[src/rtl/btb_updater.sv]
// btb_updater: clears, then read-modify-writes, an 8-set x 2-way BTB storage file.
// Define BTB_UPDATER_STATS_EN to add the stat_hits/stat_misses/stat_allocs counters.
module btb_updater (
  input  logic         clk,
  input  logic         rst_n,
  input  logic         ex_valid,
  output logic         ex_ready,
  input  logic [31:0]  ex_pc,
  input  logic [31:0]  ex_target,
  input  logic         ex_taken,
  input  logic         ex_is_jump,
  input  logic         flush,
  output logic [2:0]   update_index,
  input  logic [127:0] update_set,
  output logic [2:0]   write_index,
  output logic [127:0] write_set,
  output logic         write_en,
  output logic         busy
`ifdef BTB_UPDATER_STATS_EN
  ,
  output logic [31:0]  stat_hits,
  output logic [31:0]  stat_misses,
  output logic [31:0]  stat_allocs
`endif
);

  typedef enum logic {ST_CLEAR = 1'b0, ST_IDLE = 1'b1} state_e;

  state_e      state_q, state_d;
  logic [2:0]  ptr_q, ptr_d;
  logic        r_valid_q, r_valid_d;
  logic [2:0]  r_index_q, r_index_d;
  logic [26:0] r_tag_q, r_tag_d;
  logic [31:0] r_target_q, r_target_d;
  logic        r_taken_q, r_taken_d;
  logic        r_jump_q, r_jump_d;

  logic        accept;
  logic        u2_active;
  logic        do_write;
  logic [61:0] way0, way1;
  logic        lru_rd;
  logic        hit0, hit1, hit, sel_way;
  logic [61:0] sel_old, sel_new;
  logic [1:0]  ctr_old, ctr_new;
  logic [127:0] upd_set;
  logic        unused_bits;

  assign way0        = update_set[61:0];
  assign way1        = update_set[123:62];
  assign lru_rd      = update_set[124];
  assign unused_bits = ^{ex_pc[1:0], update_set[127:125]};

  assign accept    = ex_valid && ex_ready;
  assign u2_active = r_valid_q && (state_q == ST_IDLE) && !flush;
  assign do_write  = u2_active && (hit || r_taken_q);

  // State register
  always_ff @(posedge clk or negedge rst_n) begin
    if (!rst_n) begin
      state_q    <= ST_CLEAR;
      ptr_q      <= 3'd0;
      r_valid_q  <= 1'b0;
      r_index_q  <= 3'd0;
      r_tag_q    <= 27'd0;
      r_target_q <= 32'd0;
      r_taken_q  <= 1'b0;
      r_jump_q   <= 1'b0;
    end else begin
      state_q    <= state_d;
      ptr_q      <= ptr_d;
      r_valid_q  <= r_valid_d;
      r_index_q  <= r_index_d;
      r_tag_q    <= r_tag_d;
      r_target_q <= r_target_d;
      r_taken_q  <= r_taken_d;
      r_jump_q   <= r_jump_d;
    end
  end

  // Next-state logic, including the U1 request register
  always_comb begin
    state_d    = state_q;
    ptr_d      = ptr_q;
    r_valid_d  = accept;
    r_index_d  = r_index_q;
    r_tag_d    = r_tag_q;
    r_target_d = r_target_q;
    r_taken_d  = r_taken_q;
    r_jump_d   = r_jump_q;
    if (accept) begin
      r_index_d  = ex_pc[4:2];
      r_tag_d    = ex_pc[31:5];
      r_target_d = ex_target;
      r_taken_d  = ex_taken;
      r_jump_d   = ex_is_jump;
    end
    case (state_q)
      ST_CLEAR: begin
        if (flush) begin
          ptr_d = 3'd0;
        end else if (ptr_q == 3'd7) begin
          state_d = ST_IDLE;
          ptr_d   = 3'd0;
        end else begin
          ptr_d = ptr_q + 3'd1;
        end
      end
      default: begin
        if (flush) begin
          state_d = ST_CLEAR;
          ptr_d   = 3'd0;
        end
      end
    endcase
  end

  // U2 datapath: hit detection, victim choice and the merged set image
  always_comb begin
    hit0 = way0[61] && (way0[60:34] == r_tag_q);
    hit1 = way1[61] && (way1[60:34] == r_tag_q);
    hit  = hit0 || hit1;
    if (hit)            sel_way = !hit0;
    else if (!way0[61]) sel_way = 1'b0;
    else if (!way1[61]) sel_way = 1'b1;
    else                sel_way = lru_rd;
    sel_old = sel_way ? way1 : way0;
    ctr_old = sel_old[1:0];
    ctr_new = ctr_old;
    sel_new = sel_old;
    if (hit) begin
      if (r_taken_q) begin
        ctr_new = (r_jump_q || ctr_old == 2'b11) ? 2'b11 : ctr_old + 2'd1;
        sel_new = {sel_old[61:34], r_target_q, ctr_new};
      end else begin
        ctr_new = (ctr_old == 2'b00) ? 2'b00 : ctr_old - 2'd1;
        sel_new = {sel_old[61:2], ctr_new};
      end
    end else begin
      sel_new = {1'b1, r_tag_q, r_target_q, (r_jump_q ? 2'b11 : 2'b10)};
    end
    upd_set = {3'b000, !sel_way,
               (sel_way ? sel_new : way1),
               (sel_way ? way0 : sel_new)};
  end

  // Outputs
  always_comb begin
    ex_ready     = (state_q == ST_IDLE) && !flush;
    busy         = (state_q == ST_CLEAR);
    update_index = r_index_q;
    write_en     = 1'b0;
    write_index  = r_index_q;
    write_set    = '0;
    if (state_q == ST_CLEAR) begin
      write_en    = rst_n;
      write_index = ptr_q;
    end else if (do_write) begin
      write_en  = 1'b1;
      write_set = upd_set;
    end
  end

`ifdef BTB_UPDATER_STATS_EN
  logic [31:0] stat_hits_q, stat_hits_d;
  logic [31:0] stat_misses_q, stat_misses_d;
  logic [31:0] stat_allocs_q, stat_allocs_d;

  always_comb begin
    stat_hits_d   = stat_hits_q;
    stat_misses_d = stat_misses_q;
    stat_allocs_d = stat_allocs_q;
    if (u2_active) begin
      if (hit) begin
        stat_hits_d = stat_hits_q + 32'd1;
      end else begin
        stat_misses_d = stat_misses_q + 32'd1;
        if (r_taken_q) stat_allocs_d = stat_allocs_q + 32'd1;
      end
    end
  end

  always_ff @(posedge clk or negedge rst_n) begin
    if (!rst_n) begin
      stat_hits_q   <= 32'd0;
      stat_misses_q <= 32'd0;
      stat_allocs_q <= 32'd0;
    end else begin
      stat_hits_q   <= stat_hits_d;
      stat_misses_q <= stat_misses_d;
      stat_allocs_q <= stat_allocs_d;
    end
  end

  assign stat_hits   = stat_hits_q;
  assign stat_misses = stat_misses_q;
  assign stat_allocs = stat_allocs_q;
`endif

endmodule

[config.mk]
export PLATFORM = asap7
export DESIGN_NAME = btb_updater
export DESIGN_NICKNAME = d
export VERILOG_FILES = /design/src/rtl/btb_updater.sv
export SDC_FILE = /design/constraint.sdc
export NUM_CORES = 1
export LEC_CHECK = 0
export BUFFER_PORTS_ARGS = -buffer_cell BUFx3_ASAP7_75t_R
export CAP_MARGIN = 20
export CORE_MARGIN = 0.75
export CORE_UTILIZATION = 45
export CORNER = WC
export CTS_CLUSTER_DIAMETER = 40
export DETAILED_ROUTE_END_ITERATION = 7
export PLACE_DENSITY_LB_ADDON = 0.25
export SETUP_SLACK_MARGIN = 50.0
export SYNTH_ARGS = -nofsm -noshare
export SYNTH_HDL_FRONTEND = slang
export SYNTH_SLANG_ARGS = --single-unit
[constraint.sdc]
# times in ps, capacitances in fF
create_clock -name clk -period 610 [get_ports clk]
set_input_delay 91.5 -clock clk [delete_from_list [all_inputs] [get_ports clk]]
set_output_delay 91.5 -clock clk [all_outputs]
set_load 5 [all_outputs]
### After elaboration in Yosys (flattened, before gate mapping)

Cells that the tools add are included.

* register bits after elaboration: 69
* output and inout bits: 137

* $add $sub $neg: 3
* equal/unequal tests: 5
* mux-type cells: 24
* bitwise operators: 1
* reduce and logical (&&, ||, !) cells: 14

Operators with widths (count)
* $mux 62: 4
* $mux 128: 1
* $mux 125: 1
* $eq 27x27->1: 2
* $mux 34: 1
* $mux 3: 5
* $mux 1: 10
* $logic_and 1x1->1: 7
* $mux 2: 2
* $add 3x1->3 const B: 1
* $eq 3x3->1 const B: 1
* $logic_not 1->1: 3
* $logic_or 1x1->1: 3
* $add 2x1->2 const B: 1
* $eq 2x2->1 const B: 1
* $logic_not 2->1: 1
* $ne 2x2->1 const B: 1
* $sub 2x1->2 const B: 1
* $not 1->1: 1

### Logic depth before layout (Yosys ltp)

Gate-level depths: netlist (run 1).

* depth in word-level cells: 13
* depth in mapped cells: 11
* depth with buffers taken out: 7

### Worst setup path before layout (run 1)

No wires, ideal clock.

* path kind: register -> output
* from: register r_tag_q[24]
* to: output write_set[16]
* arrival time: 579.1 ps
* data required time: 518.5 ps
* slack: -60.6 ps
* stages on the path, launching flop included: 11
* buffers on the path: 3
* cell sequence: DFFASRHQNx1 -> XNOR2x2 -> OR5x1 -> OR2x2 -> OR4x1 -> BUFx6f -> AND2x2 -> BUFx3 -> BUFx4f -> OA21x2 -> OA21x2

* word-level cells in the longest chain between the ends: 10

Ends and longest elaborated chain
* start, declared: RTL line 33 `logic [26:0] r_tag_q, r_tag_d;`
* start signal, assigned: RTL line 74 `r_tag_q <= r_tag_d;`
* $eq 27x27->1 (on tied branches): RTL line 120, 121
* $logic_and 1x1->1 (on tied branches): RTL line 120, 121
* $logic_not 1->1 / $logic_or 1x1->1 (equally long branches): RTL line 123, 122
* $mux 1: RTL line 123 `if (hit) sel_way = !hit0;`
* $mux 62: RTL line 127 `sel_old = sel_way ? way1 : way0;`
* $mux 34: RTL line 132 `if (r_taken_q) begin`
* $mux 62: RTL line 131 `if (hit) begin`
* $mux 62: RTL line 144 `(sel_way ? way0 : sel_new)};`
* $mux 125 (*): RTL line 158 `end else if (do_write) begin`
* $mux 128 (*): RTL line 155 `if (state_q == ST_CLEAR) begin`
* end, declared: RTL line 16 `output logic [127:0] write_set,`

Every way passes the cells marked *; elsewhere a longest branch is shown, timed or not.

### Worst setup path after layout (run 1)

* from: register r_tag_q[10]
* to: output write_set[2]

Same word-level chain as after synthesis.

==> impl_metrics.tcl, run 1 <==
set metrics [dict create \
    fin_nets 1475 \
    drc 0 \
    die_h_um 16.27 \
    finalPower_mw 0.3474 \
    ir_drop_uv 1412 \
    placed_cells 1335 \
    cp_top_family "simple AND/OR/NAND/NOR gates" \
    clock-sinks 69 \
    tns_ps -19407 \
    synth_most_common_cell "OA21x2" \
    yosysTopAreaCell "DFFASRHQNx1" \
    worst_pin_slew_ps 255.6 \
    hold_depth 2 \
    dr.first_iter.drc_count 151 \
    cts_buffer_depth 2 \
    yosys_warnings 1 \
    finalNonFillerCells 1388 \
    worstHoldPathType "in2reg" \
    placedInstanceArea_um2 133.9 \
    path_class "reg2out" \
    ys_ff_latch 69 \
    use_m3 0.2594 \
    endpoint_kind "primary output" \
    violations "setup timing" \
    synth_area_leaders "DFFASRHQNx1 (27%), OA21x2 (14%), NOR2x1 (8.3%), BUFx2 (6.6%), AND3x1 (6.6%)" \
    hold_viol 0 \
    cts-root-buf "BUFx4" \
    grt_pass1_vias 8911 \
    post_drt_via_cell_ratio 6.882 \
    antenna_cells 0 \
    synthArstFlopShare 1.000 \
    synth.top_cells.by_count "OA21x2 (135), NOR2x1 (93), BUFx2 (89), AND3x1 (74), AO21x1 (73)" \
    final_cell_area_um2 147.1 \
    startpoint_type "flip-flop" \
    status "finished with violations" \
    path_cells "AO22x1 -> OR5x1 -> OR2x2 -> OR4x2 -> BUFx3 -> AO21x2 -> BUFx6f -> AND3x1 -> OA21x2 -> BUFx6f" \
    path_clk_slew_ps 36 \
    ant_nets 0 \
    rrSetupSlack_ps 162 \
    min_period_ps 779.9 \
    dieArea_um2 264.6 \
    num_rows 54 \
    required_ps 519 \
    fin_util 0.6842 \
    fp.dieW_um 16.27 \
    worstPathMaxFanout 8 \
    wirelength_um 3036 \
    holdPathEnd "ptr_q[0]" \
    cap_violations 0 \
    detailedPlace.worstSlack_ps -90.91 \
    vias 9552 \
    clock.fmax_mhz 1282 \
    crit_arrival_ps 688 \
    yosysUniqueCellTypes 39 \
    port-buffer-count 326 \
    grt_util_m4 0.05095 \
    syn_area_um2 98.12 \
    wire_per_inst_um 2.187 \
    use_m2 0.3007 \
    finalClockSkew_ps 4.628 \
    period_share 1.279 \
    cp_slowest_stage_delay_ps 108 \
    cts_made_buffers 9 \
    drv_slew 0 \
    initial_core_util 0.4565 \
    syn_area_per_cell_um2 0.1182 \
    grt_pass1_wl_um 4575 \
    cp_slowest_cell "DFFASRHQNx1" \
    overflow 0 \
    cts_max_level 3 \
    final.setup.worst_slack_ps -169.9 \
    path_common_cell "BUFx6f" \
    grt_util_all_layers 0.1361 \
    min_from "flush" \
    p_per_area_nw_per_um2 2362 \
    grt_busiest_layer "M2" \
    clock_latency_ps 91 \
    grt_start_max_net_pins 54 \
    timing.slew.headroom 0.2011 \
    hold_slack_ps 12.81 \
    synth.yosys.seq_area_share 0.2666 \
    dp_hpwl_um 2220 \
    synthFlopType "DFFASRHQNx1" \
    crit_buf_inv 3 \
    p_leak_nw 2420 \
    rsz0062_at_grt "yes" \
    layout-drive-gt1-share 0.6047 \
    syn2layout_area_growth_pct 49.88 \
    synth_top_area_frac 0.2666 \
    reg2regPathDepth 5 \
    core_area_um2 214.9 \
    firstDrtPassIters 3 \
    setup_viol 126 \
    rr_endpoint "r_target_q[18]" \
    gp_congestion 0.5750 \
    cts_tree "built" \
    postSynthCellCount 830 \
    timing.rr.start "state_q" \
    boundaryPins 335 \
]
## report_power, final
| part | switching, mW | leakage (nW) | internal [mW] |
|---|---|---|---|
| sequential | 0.0111 | 159 | 0.0994 |
| clock | 0.0383 | 29.8 | 0.0373 |
| combinational | 0.0672 | 2230 | 0.0917 |
## final cells by class
type / instances / area [um2]
clock buffers: 12 / 1.502
inverters: 47 / 2.085
flip-flops and latches: 69 / 26.16
tie cells: 72 / 3.149
repair buffers: 474 / 49.06
clock inverters: 2 / 0.1895
multi-input cells: 604 / 61.78
well taps: 108 / 3.149
fillers: 1209 / 67.87
## placed cells by master, fill, tap and decap left out, drive strengths merged, types with 11 or more instances in the layout
cell	synthesis	layout
AND2	66	66
AND3	74	74
AO21	73	73
BUF	109	486
DFFASRHQN	69	69
INV	47	49
NAND2	34	35
NOR2	93	93
OA21	135	135
OA211	31	31
OR3	11	11
TIEHI	1	69
XNOR2	15	15
XOR2	18	18
## logic make-up (layout without fill, tap and decap cells)
logic type	count (synthesis)	in the layout	share of synthesized area
XOR/XNOR	33	33	0.05438
buffers and inverters	156	535	0.1138
flip-flops	69	69	0.2666
AO/OA/AOI/OAI	267	267	0.2875
other	2	72	0.0008915
AND/OR/NAND/NOR	303	304	0.2768
## state kept, by name (all words and copies together) (netlist names)
name,count
r_valid_q,1
r_tag_q,27
state_q,1
r_taken_q,1
r_target_q,32
ptr_q,3
update_index,3
r_jump_q,1
## timing repair
item | CTS | global route
resized for setup | 223 | 21
setup buffers | 20 | 4
hold buffers | 1 | 0
endpoints found under the hold margin | 2 | 0
cloned | 11 | 3
endpoints found under the setup margin | 127 | 126
pin swaps | 29 | 5
## metal layers
| layer | up-vias | share of wire | wire, um |
|---|---|---|---|
| M7 | - | 0 | 0 |
| M1 | 3604 | - | - |
| M2 | 4980 | 0.34 | 1034 |
| M5 | 0 | 0.072 | 218 |
| M6 | 0 | 0 | 0 |
| M3 | 766 | 0.45 | 1374 |
| M4 | 202 | 0.13 | 408 |
## how the worst max path moves through the flow
stage,start,end,depth (start not counted),slack [ps]
6_report,r_tag_q[10],write_set[2],10,-170
5_1_grt,r_tag_q[10],write_set[13],10,-186
4_1_cts,r_tag_q[10],write_set[2],10,-167
3_5_place_dp,update_set[35],write_set[28],11,-91
3_3_place_gp,update_set[37],write_set[53],10,-87
2_1_floorplan,r_tag_q[3],write_set[19],10,-53
Note: power is estimated with default switching activity, not from simulation.
==> inputs of run 2 (changes only) <==
Settings changed: SETUP_SLACK_MARGIN 50.0 to 30.0, SLEW_MARGIN from default to 20.
==> impl_metrics.tcl, run 2 (synthesis results as in run 1) <==
set metrics [dict create \
    status "finished with violations" \
    violations "setup timing" \
    largest_register_ffs 32 \
    firstDrtPassIters 3 \
    grt_pass1_wl_um 4576 \
    clock_latency_ps 91 \
    finalClockSkew_ps 4.887 \
    hold_slack_ps 12.01 \
    top_register "r_target_q" \
    fin_nets 1493 \
    vias 9767 \
    final_common_cell "BUFx3" \
    layout-drive-gt1-share 0.6133 \
    cts_tree "built" \
    grt_util_all_layers 0.1361 \
    worstPathMaxFanout 8 \
    cap_violations 0 \
    ant_nets 0 \
    tns_ps -20232 \
    min_period_ps 784.0 \
    p_clk_frac 0.211 \
    wire_per_inst_um 2.281 \
    path_clk_slew_ps 36 \
    grt_pass1_vias 8906 \
    dr.first_iter.drc_count 140 \
    worstHoldPathType "in2reg" \
    endpoint_kind "primary output" \
    gp_congestion 0.5750 \
    grt_start_max_net_pins 54 \
    core_area_um2 214.9 \
    switching_share 0.3368 \
    intPower_mw 0.2353 \
    dieArea_um2 264.6 \
    cts_made_buffers 9 \
    cts_max_level 3 \
    overflow 0 \
    cts_buffer_depth 2 \
    ir_drop_uv 1258 \
    fp.dieW_um 16.27 \
    die_h_um 16.27 \
    path_class "reg2out" \
    cp_slowest_stage_delay_ps 110 \
    required_ps 519 \
    drc 0 \
    hold_viol 0 \
    port-buffer-count 326 \
    cp_top_family "simple AND/OR/NAND/NOR gates" \
    rsz0062_at_grt "yes" \
    drv_slew 0 \
    dp_hpwl_um 2220 \
    path_common_cell "BUFx6f" \
    syn2layout_area_growth_pct 55.91 \
    wirelength_um 3207 \
    p_per_area_nw_per_um2 2345 \
    p_sw_mw 0.1208 \
    final.setup.worst_slack_ps -174.0 \
    sequentialPowerShare 0.309 \
    final_cell_mix "BUFx3 (253), OA21x2 (135), BUFx6f (134)" \
    p_leak_nw 2593 \
    cp_slowest_cell "DFFASRHQNx1" \
    crit_arrival_ps 693 \
    worst_pin_slew_ps 222.0 \
    num_rows 54 \
    boundaryPins 335 \
    top_regs "r_target_q: 32 flops, r_tag_q: 27 flops" \
    path_cells "AO22x1 -> OR5x1 -> OR2x2 -> OR4x2 -> BUFx3 -> AO21x2 -> BUFx6f -> AND3x1 -> OA21x2 -> BUFx6f" \
    startpoint_type "flip-flop" \
    antenna_cells 0 \
    timing.slew.headroom 0.3062 \
    clock-sinks 69 \
    clock.fmax_mhz 1275 \
    combPwrFrac 0.480 \
    placedInstanceArea_um2 133.9 \
    cts-root-buf "BUFx4" \
    initial_core_util 0.4565 \
    period_share 1.285 \
    setup_viol 126 \
    final_cell_area_um2 153.0 \
    crit_buf_inv 3 \
    post_drt_via_cell_ratio 6.947 \
]
run 2: cell count changes in the layout (fill, tap and decap cells not counted), sizes merged:
cell / before / now
BUF: 486 / 504
run 2: power by group through the flow:
stage,logic [mW],registers (mW),clock network (mW)
floorplan,0.101,0.113,0
global placement,0.147,0.113,0
detailed placement,0.148,0.113,0
CTS,0.159,0.111,0.0764
global route,0.179,0.112,0.0795
finish,0.172,0.111,0.0755
run 2: cell type report:
type | count | area [um2]
clock buffers | 12 | 1.502
clock inverters | 2 | 0.1895
fillers | 1120 | 61.95
inverters | 47 | 2.085
multi-input cells | 604 | 62.83
flip-flops and latches | 69 | 26.16
well taps | 108 | 3.149
tie cells | 72 | 3.149
repair buffers | 492 | 53.93
run 2: final timing paths:
kind,slack [ps],end,start,cells past startpoint
max reg2reg,163,r_target_q[18],state_q,5
max in group asynchronous,418,r_target_q[7],rst_n,3
min reg2reg,107,update_index[0],update_index[0],2
min,12,ptr_q[0],flush,2
min in group asynchronous,21,r_tag_q[19],rst_n,2
max,-174,write_set[2],r_tag_q[10],10
run 2: stage by stage:
| stage | setup slack, ps | utilization | power [mW] | std cells |
|---|---|---|---|---|
| final | -174.0 | 0.7118 | 0.3587 | 1406 |
| after floorplan | -52.81 | - | 0.2139 | 900 |
| after global placement | -86.72 | 0.6228 | 0.2598 | 1335 |
| after global routing | -192.0 | 0.7118 | 0.3701 | 1406 |
| after CTS | -166.9 | 0.6775 | 0.3460 | 1381 |
| after detailed placement | -90.91 | 0.6228 | 0.2609 | 1335 |
run 2: what timing repair did:
action                                  4_1_cts  5_1_grt
pin swaps                                    28       21
hold buffers                                  1        0
gates cloned                                 11       10
setup buffers                                20       13
gates resized for setup                     223      114
hold endpoints to repair                      2        0
endpoints found under the setup margin      126      127
run 2: routing by layer:
| layer | track usage | routed length, um | up-vias |
|---|---|---|---|
| M5 | 0.05869 | 229 | 0 |
| M7 | 0 | 0 | - |
| M1 | - | - | 3639 |
| M4 | 0.05095 | 438 | 214 |
| M6 | 0 | 0 | 0 |
| M2 | 0.3010 | 1082 | 5088 |
| M3 | 0.2592 | 1456 | 826 |
==> inputs of run 3 (changes only) <==
Settings changed: CORE_UTILIZATION 45 to 50.
Clock period 610 ps to 810 ps, I/O delays scaled along.
==> impl_metrics.tcl, run 3 (synthesis results as in run 1) <==
set metrics [dict create \
    status "finished clean" \
    p_leak_nw 2387 \
    final_cell_mix "BUFx3 (260), OA21x2 (135), BUFx6f (92)" \
    cts-root-buf "BUFx4" \
    cp-startpoint "r_tag_q[16]" \
    port-buffer-count 326 \
    top_regs "r_target_q: 32 flops, r_tag_q: 27 flops" \
    p_clk_frac 0.220 \
    worstHoldPathType "in2async" \
    vias 9586 \
    startpoint_type "flip-flop" \
    hold_viol 0 \
    use_m3 0.2820 \
    p_sw_mw 0.09072 \
    cap_violations 0 \
    cp_slowest_cell "DFFASRHQNx1" \
    cts_made_buffers 9 \
    wirelength_um 3041 \
    initial_core_util 0.5095 \
    intPower_mw 0.1757 \
    finalPower_mw 0.2688 \
    num_rows 51 \
    crit_buf_inv 3 \
    boundaryPins 335 \
    clock_latency_ps 93 \
    syn2layout_area_growth_pct 49.21 \
    period_share 0.9954 \
    fin_nets 1440 \
    clock-sinks 69 \
    cts_buffer_depth 2 \
    min_period_ps 806.3 \
    gp_congestion 0.5631 \
    fp.dieW_um 15.51 \
    ant_nets 0 \
    path_common_cell "BUFx12f" \
    path_cells "XNOR2x2 -> OR4x1 -> OR3x1 -> OR4x2 -> NAND2x2 -> BUFx12f -> BUFx12f -> AND3x1 -> OA21x2 -> BUFx6f" \
    grt_start_max_net_pins 54 \
    ir_drop_uv 875.7 \
    firstDrtPassIters 4 \
    core_area_um2 192.6 \
    combPwrFrac 0.467 \
    grt_busiest_layer "M2" \
    post_drt_via_cell_ratio 7.106 \
    grt_pass1_wl_um 4503 \
    grt_util_m4 0.04921 \
    cts_tree "built" \
    clock.fmax_mhz 1240 \
    drv_slew 0 \
    finalClockSkew_ps 5.850 \
    hold_slack_ps 26.95 \
    drc 0 \
    cp_top_family "simple AND/OR/NAND/NOR gates" \
    grt_util_all_layers 0.1465 \
    crit_arrival_ps 685 \
    path_clk_slew_ps 35 \
    use_m2 0.3160 \
    sequentialPowerShare 0.313 \
    dr.first_iter.drc_count 143 \
    worstPathMaxFanout 18 \
    grt_pass1_vias 8976 \
    layout-drive-gt1-share 0.6022 \
    path_class "reg2out" \
    endpoint_kind "primary output" \
    detailedPlace.worstSlack_ps 28.81 \
    timing.slew.headroom 0.2799 \
    final_common_cell "BUFx3" \
    p_per_area_nw_per_um2 1836 \
    overflow 0 \
    dieArea_um2 240.5 \
    largest_register_ffs 32 \
    required_ps 689 \
    antenna_cells 0 \
    setup_viol 0 \
    top_register "r_target_q" \
    wire_per_inst_um 2.254 \
    final.setup.worst_slack_ps 3.724 \
    tns_ps 0 \
    nFillCells 992 \
    worst_pin_slew_ps 230.4 \
    cts_max_level 3 \
    dp_hpwl_um 2126 \
    fin_util 0.7602 \
    switching_share 0.3375 \
    timing.rr.start "state_q" \
    cp_slowest_stage_delay_ps 102 \
    rsz0062_at_grt "yes" \
    die_h_um 15.51 \
]
==> run 3: worst register-to-register path: cells and delay by family (launching register included) <==
| kind | cells | stage delay [ps] |
|---|---|---|
| compound gates | 1 | 69 |
| buf+inv | 1 | 126 |
| flops | 1 | 162 |
| simple gates | 2 | 189 |
==> run 3: final cells by class <==
cell class / count / area (um2) / area share
Clock inverter: 2 / 0.1604 / 0.001095
Tap cell: 102 / 2.974 / 0.02031
Inverter: 47 / 2.085 / 0.01424
Sequential cell: 69 / 26.16 / 0.1786
Timing Repair Buffer: 440 / 47.37 / 0.3235
Clock buffer: 14 / 1.648 / 0.01125
Tie cell: 72 / 3.149 / 0.02151
Multi-Input combinational cell: 603 / 62.87 / 0.4294
==> run 3: final timing paths <==
| check | depth (start not counted) | slack [ps] | to |
|---|---|---|---|
| max | 10 | 4 | write_set[15] |
| min | 1 | 27 | r_tag_q[16] |
| max reg2reg | 4 | 235 | r_target_q[6] |
| min reg2reg | 2 | 107 | update_index[0] |
| max in group asynchronous | 2 | 595 | r_tag_q[7] |
| min in group clk | 2 | 43 | ptr_q[0] |
==> run 3: power groups by stage <==
stage / sequential (mW) / clock [mW] / combinational (mW)
finish: 0.0842 / 0.0590 / 0.126
global route: 0.0849 / 0.0618 / 0.130
CTS: 0.0836 / 0.0591 / 0.119
detailed placement: 0.0896 / 0 / 0.0962
global placement: 0.0894 / 0 / 0.0955
floorplan: 0.0849 / 0 / 0.0738
==> run 3: metal layers <==
layer | part of all wire | vias up | wire length (um)
M7 | 0 | - | 0
M6 | 0 | 0 | 0
M5 | 0.076 | 0 | 230
M4 | 0.13 | 222 | 400
M3 | 0.46 | 814 | 1400
M2 | 0.33 | 5012 | 1009
M1 | - | 3538 | -
==> run 3: stage by stage <==
stage	cells	area (um2)
2_1_floorplan	900	101.2
3_3_place_gp	1255	126.8
3_5_place_dp	1255	126.8
4_1_cts	1341	140.0
5_1_grt	1349	146.4
6_report	1349	146.4
==> run 3: timing repair <==
action / in CTS / in global routing
hold buffers: 0 / 0
setup endpoints to repair: 126 / 126
gates cloned: 11 / 4
pin swaps: 19 / 26
resized for setup: 159 / 136
setup buffers: 59 / 2
